===== config.mk =====
export PLATFORM = ihp-sg13g2
export DESIGN_NAME = cordic_pipe
export DESIGN_NICKNAME = d
export VERILOG_FILES = /design/src/rtl/cordic_pipe.sv
export SDC_FILE = /design/constraint.sdc
export NUM_CORES = 2
export LEC_CHECK = 0
export BUFFER_PORTS_ARGS = -buffer_cell sg13g2_buf_4
export CAP_MARGIN = 10
export CORE_ASPECT_RATIO = 0.7
export CORE_MARGIN = 22
export CORE_UTILIZATION = 33
export DETAILED_ROUTE_END_ITERATION = 8
export GPL_TIMING_DRIVEN = 0
export PLACE_DENSITY = 0.49
export SLEW_MARGIN = 40
export SYNTH_ARGS = -nofsm -noshare
export SYNTH_HDL_FRONTEND = slang
export SYNTH_SLANG_ARGS = --single-unit

===== constraint.sdc =====
create_clock -name clk -period 21 [get_ports clk]
set_clock_uncertainty 0.15 [all_clocks]
set_input_delay 2.1 -clock clk [delete_from_list [all_inputs] [get_ports clk]]
set_output_delay 2.1 -clock clk [all_outputs]
set_load 0.005 [all_outputs]

===== src/rtl/cordic_pipe.sv =====
// Fully pipelined CORDIC (rotation/vectoring per sample) with a global valid/ready stall.
// Define CORDIC_GAIN_COMP_EN to append a 1/K gain-compensation stage (latency STAGES+1).

module cordic_stage #(
  parameter int WIDTH = 16,
  parameter int FRAC  = 14,
  parameter int SHIFT = 0
) (
  input  logic             clk,
  input  logic             rst,
  input  logic             adv,
  input  logic             vld,
  input  logic             mode,
  input  logic [WIDTH-1:0] x,
  input  logic [WIDTH-1:0] y,
  input  logic [WIDTH-1:0] z,
  output logic             vld_r,
  output logic             mode_r,
  output logic [WIDTH-1:0] x_r,
  output logic [WIDTH-1:0] y_r,
  output logic [WIDTH-1:0] z_r
);
  localparam int QB = 60;

  // atan(1/n) in Q60 by Taylor series, integer-only so any tool can fold it
  function automatic longint atan_inv(input longint n);
    longint one, p, acc;
    bit     done;
    one  = longint'(1) << QB;
    p    = n;
    acc  = 0;
    done = 1'b0;
    for (int k = 0; k < 40; k++) begin
      if (!done) begin
        if (k % 2 == 0) acc = acc + (one / p) / longint'(2 * k + 1);
        else            acc = acc - (one / p) / longint'(2 * k + 1);
        if (p > one / (n * n)) done = 1'b1;
        else                   p = p * n * n;
      end
    end
    return acc;
  endfunction

  // atan(1) = atan(1/2) + atan(1/3) keeps the series fast-converging for stage 0
  function automatic longint angle_const(input int i);
    longint a;
    a = (i == 0) ? atan_inv(2) + atan_inv(3) : atan_inv(longint'(1) << i);
    return (a + (longint'(1) << (QB - 1 - FRAC))) >>> (QB - FRAC);
  endfunction

  localparam logic [WIDTH-1:0] ANGLE = WIDTH'(angle_const(SHIFT));

  logic             sub;
  logic [WIDTH-1:0] xs, ys, x_n, y_n, z_n;

  // sub=1 means d=+1: subtract the shifted y and the angle, add the shifted x
  always_comb begin
    sub = mode ? y[WIDTH-1] : ~z[WIDTH-1];
    xs  = $signed(x) >>> SHIFT;
    ys  = $signed(y) >>> SHIFT;
    x_n = x + (ys ^ {WIDTH{sub}}) + {{(WIDTH-1){1'b0}}, sub};
    y_n = y + (xs ^ {WIDTH{~sub}}) + {{(WIDTH-1){1'b0}}, ~sub};
    z_n = z + (ANGLE ^ {WIDTH{sub}}) + {{(WIDTH-1){1'b0}}, sub};
  end

  always_ff @(posedge clk or posedge rst) begin
    if (rst) begin
      vld_r  <= 1'b0;
      mode_r <= 1'b0;
      x_r    <= '0;
      y_r    <= '0;
      z_r    <= '0;
    end else if (adv) begin
      vld_r  <= vld;
      mode_r <= mode;
      x_r    <= x_n;
      y_r    <= y_n;
      z_r    <= z_n;
    end
  end
endmodule

module cordic_pipe #(
  parameter int WIDTH  = 16,
  parameter int FRAC   = 14,
  parameter int STAGES = 16
) (
  input  logic             clk,
  input  logic             rst,
  input  logic             in_valid,
  output logic             in_ready,
  input  logic             mode,
  input  logic [WIDTH-1:0] x_in,
  input  logic [WIDTH-1:0] y_in,
  input  logic [WIDTH-1:0] z_in,
  output logic             out_valid,
  input  logic             out_ready,
  output logic [WIDTH-1:0] x_out,
  output logic [WIDTH-1:0] y_out,
  output logic [WIDTH-1:0] z_out
);
  logic                       adv;
  logic [STAGES:0]            vld_pipe, mode_pipe;
  logic [STAGES:0][WIDTH-1:0] x_pipe, y_pipe, z_pipe;
  logic                       unused_mode;

  // single global stall: every stage, bubbles included, moves together
  assign adv          = !out_valid || out_ready;
  assign in_ready     = adv;
  assign vld_pipe[0]  = in_valid;
  assign mode_pipe[0] = mode;
  assign x_pipe[0]    = x_in;
  assign y_pipe[0]    = y_in;
  assign z_pipe[0]    = z_in;
  assign unused_mode  = mode_pipe[STAGES];

  for (genvar i = 0; i < STAGES; i++) begin : g_stage
    cordic_stage #(.WIDTH(WIDTH), .FRAC(FRAC), .SHIFT(i)) u_stage (
      .clk    (clk),
      .rst    (rst),
      .adv    (adv),
      .vld    (vld_pipe[i]),
      .mode   (mode_pipe[i]),
      .x      (x_pipe[i]),
      .y      (y_pipe[i]),
      .z      (z_pipe[i]),
      .vld_r  (vld_pipe[i+1]),
      .mode_r (mode_pipe[i+1]),
      .x_r    (x_pipe[i+1]),
      .y_r    (y_pipe[i+1]),
      .z_r    (z_pipe[i+1])
    );
  end

`ifdef CORDIC_GAIN_COMP_EN
  // G = round(2^FRAC / K); 1/K^2 accumulated in Q30, then integer sqrt with one guard bit
  function automatic longint gain_const();
    longint      one, r;
    logic [63:0] v, s, b;
    int          sh;
    one = longint'(1) << 30;
    r   = one;
    for (int i = 0; i < STAGES; i++) r = (r << 30) / (one + (one >> (2 * i)));
    sh = 2 * FRAC + 2 - 30;
    v  = (sh >= 0) ? (64'(r) << sh) : (64'(r) >> (-sh));
    s  = '0;
    for (int k = 31; k >= 0; k--) begin
      b = s | (64'd1 << k);
      if (b * b <= v) s = b;
    end
    return longint'((s + 64'd1) >> 1);
  endfunction

  localparam logic signed [WIDTH-1:0]   GAIN = WIDTH'(gain_const());
  localparam logic signed [2*WIDTH-1:0] HALF = ((2*WIDTH)'(1) << FRAC) >> 1;

  logic signed [2*WIDTH-1:0] x_prod, y_prod;
  logic                      vld_c;
  logic [WIDTH-1:0]          x_c, y_c, z_c;

  assign x_prod = (2*WIDTH)'($signed(x_pipe[STAGES])) * (2*WIDTH)'(GAIN) + HALF;
  assign y_prod = (2*WIDTH)'($signed(y_pipe[STAGES])) * (2*WIDTH)'(GAIN) + HALF;

  always_ff @(posedge clk or posedge rst) begin
    if (rst) begin
      vld_c <= 1'b0;
      x_c   <= '0;
      y_c   <= '0;
      z_c   <= '0;
    end else if (adv) begin
      vld_c <= vld_pipe[STAGES];
      x_c   <= WIDTH'(x_prod >>> FRAC);
      y_c   <= WIDTH'(y_prod >>> FRAC);
      z_c   <= z_pipe[STAGES];
    end
  end

  assign out_valid = vld_c;
  assign x_out     = x_c;
  assign y_out     = y_c;
  assign z_out     = z_c;
`else
  assign out_valid = vld_pipe[STAGES];
  assign x_out     = x_pipe[STAGES];
  assign y_out     = y_pipe[STAGES];
  assign z_out     = z_pipe[STAGES];
`endif
endmodule


==> summary.txt <==
Placed design
  – Post-DP HPWL: 288,600 um
  – Place WS: 14.39 ns
  – Placer Congestion: 0.4905
  – Port Buffer Count: 60
  – DP Cell Count: 9,469

CTS
  – CTS tree: done
  – Post-CTS Setup Bufs: 0
  – Total CTS buffers: 117
  – Clock sink count: 798
  – Clock Latency Late Sink: 0.41 ns
  – CTS hold repair buffers: 0
  – Clock root buffer: buf_16
  – CTS max path bufs: 3
  – # resized after CTS: 0
  – H-tree depth: 4
  – Reg clk slew, reported paths: 0.02 ns

Cells and area
  – Final nets: 9,641
  – Layout area overhead: 9.288%
  – Share of layout cells above drive strength 1: 7.167%
  – Post-route insts no fill: 9,603
  – Post-Route Utilization: 36.20%

Yosys
  – Top FF cell, synth: dfrbpq_1
  – Mapped Cells: 8,805
  – XOR/XNOR Fraction of Synth Area: 14.89%
  – Compound-Gate Fraction of Synth Area: 15.81%
  – Number of distinct library cells after synthesis: 44
  – Post-synthesis mux area share: 4.032%
  – Synth Cell Area: 119,900 um^2
  – Mean post-synth cell area: 13.62 um^2
  – Yosys reg bits: 798
  – Post-synthesis simple-gate area fraction: 21.05%
  – Seq/Total Area, Yosys: 32.61%
  – Largest family of logic cells by synthesized area: simple AND/OR/NAND/NOR gates
  – Syn. warnings: 1
  – Syn_nets: 8,858

Worst setup path
  – Crit start category: input pin
  – Crit Path Class: in2out
  – CP max FO: 8
  – RR Endpoint: g_stage[2].u_stage.x_r[5]
  – CP arrival: 4.25 ns
  – Worst R2R Start: g_stage[1].u_stage.y_r[15]
  – Critical path capture point type: primary output
  – Required @ worst endpoint: 18.75 ns
  – FF-to-FF setup slack: 16.94 ns
  – R2R cell count: 20

Floorplan
  – Std-Cell Rows: 133
  – Die height: 548.3 um
  – I/O pin cnt: 103
  – Die Footprint: 419,100 um^2
  – Initial Util: 33.12%
  – Core area: 362,000 um^2
  – N_taps: 0
  – Die width: 764.4 um

Global routing
  – Gr usage total: 10.39%
  – Largest net degree at the start of global routing: 17
  – First-pass GRT wire length: 499,000 um
  – Antenna violations before repair: 7
  – GRT Residual Overflow: 0
  – Vias in the first global route: 62.74k

Timing
  – Final period util: 30.98%
  – Max frequency: 0.1537 GHz
  – Worst slew margin: 70.20%
  – Pins Over Slew Limit: 0
  – Fin. Hold Viols: 0
  – Fin crit period: 6.505 ns
  – Setup_tns: 0 ns
  – Worst slew pin tran: 0.7472 ns
  – Unrepaired setup endpoints after global routing: false
  – Final setup fails: 0
  – Max-fanout violation count: 2
  – Post-route worst setup slack: 14.50 ns

Drt
  – Remaining antenna violation count after routing: 0
  – Metal4 wire length: 7867 um
  – WL per Instance: 36.30 um
  – Metal3 WL post-DR: 194,800 um
  – Top sig layer: Metal5
  – DRC Markers: 0
  – Drt initial violations: 3,199
  – Drt total wl: 348,600 um
  – DR pass1 iterations: 5
  – Vias/cell: 6.361
  – Vias: 61.08k
  – Metal2 wire length: 145,700 um

Hold path
  – Worst hold stages: 2
  – Sink of the worst hold path: g_stage[4].u_stage.z_r[5]
  – Hold_sp: g_stage[4].u_stage.z_r[5]
  – Worst Hold Class: reg2reg

Status
  – Failing checks: fanout limit
  – Status: finished with violations

Job
  – Max-cap violations: 0
-- placed cells by master (no fill, tap or decap), types with 122 or more instances in the layout --
master	synthesis	layout
buf_4	93	153
buf_2	207	207
buf_1	1005	1609
a21oi_1	620	620
o21ai_1	971	971
a22oi_1	151	151
inv_1	268	268
nor3_1	166	166
nand3_1	224	224
nand2_1	911	911
nand2b_1	122	122
mux2_1	261	261
dfrbpq_1	798	798
nor2_1	684	684
xor2_1	199	199
buf_16	7	136
and2_1	167	167
xnor2_1	1031	1031
-- cell families after synthesis --
group | Yosys count
compound gates | 1950
xor+xnor | 1230
buf+inv | 1653
flops | 798
mux | 265
simple gates | 2909
-- registers in the layout, indices dropped and copies added (netlist names) --
register	cells
g_stage.u_stage.y_r	256
g_stage.u_stage.z_r	256
g_stage.u_stage.x_r	255
g_stage.u_stage.vld_r	16
g_stage.u_stage.mode_r	15
-- metal layers --
layer / GRT usage [%] / up-vias
Metal5: 0 / -
Metal4: 0.1552 / 34
Metal3: 21.35 / 1301
Metal2: 19.77 / 28670
Metal1: - / 31080
-- area by class of cell --
type                            count  area [um^2]
Multi-Input combinational cell   6354        66870
Timing Repair Buffer              664         5255
Buffer                           1379        12420
Clock inverter                      1        7.258
Fill cell                       23670       231000
Sequential cell                   798        39090
Antenna cell                        4        21.77
Inverter                          274         1502
Clock buffer                      129         5851
-- critical path: stages --
cell,delay (ns)
buf_4,0.06
nor2b_1,0.03
buf_1,0.12
inv_1,0.05
buf_1,0.15
buf_1,0.27
buf_1,0.53
buf_1,0.39
buf_1,0.34
buf_4,0.19
-- how the worst max path moves through the flow --
stage | start | end | slack [ns] | depth (start not counted)
2_1_floorplan | rst | g_stage[0].u_stage.mode_r | 5.17 | 1
4_1_cts | out_ready | in_ready | 14.38 | 10
3_5_place_dp | out_ready | in_ready | 14.39 | 10
3_3_place_gp | rst | g_stage[15].u_stage.x_r[10] | -2.91 | 2
5_1_grt | out_ready | in_ready | 14.27 | 10
6_report | out_ready | in_ready | 14.50 | 10
-- cells in the mapped netlist, types with 4 or more instances --
cell type | count | area, um^2
dfrbpq_1 | 798 | 39090
a21o_1 | 79 | 1003
and3_2 | 4 | 50.80
xnor2_1 | 1031 | 14970
nand2b_1 | 122 | 1107
buf_4 | 93 | 1350
and4_1 | 28 | 406.4
nor2_2 | 10 | 108.9
buf_1 | 1005 | 7294
inv_1 | 268 | 1459
nand4_1 | 98 | 1067
nor2b_1 | 65 | 589.7
nand2_1 | 911 | 6612
nand2_2 | 19 | 206.8
inv_2 | 6 | 43.55
and3_1 | 59 | 749.3
a21oi_1 | 620 | 5625
nor2_1 | 684 | 4964
xor2_1 | 199 | 2889
nand3_1 | 224 | 2032
a221oi_1 | 101 | 1466
a22oi_1 | 151 | 1638
nor4_2 | 21 | 457.2
or2_1 | 103 | 934.4
mux2_1 | 261 | 4736
or4_1 | 33 | 479.0
nor3_2 | 24 | 391.9
buf_8 | 67 | 1580
buf_16 | 7 | 317.5
nand3b_1 | 34 | 431.8
or3_1 | 62 | 787.4
nor4_1 | 66 | 718.5
and2_1 | 167 | 1515
a21oi_2 | 26 | 377.4
nor3_1 | 166 | 1506
buf_2 | 207 | 1878
o21ai_1 | 971 | 8809
-- per-stage QoR --
stage,cell area (um^2),hold slack [ns]
finish,131000,0.1323
global route,131000,0.04666
CTS,131000,0.1337
detailed placement,125100,0.1264
global placement,120800,0.1235
floorplan,119900,0.1123
Power is not shown: default switching activity piles up to over one toggle a cycle in this logic, so the estimate is an artifact.
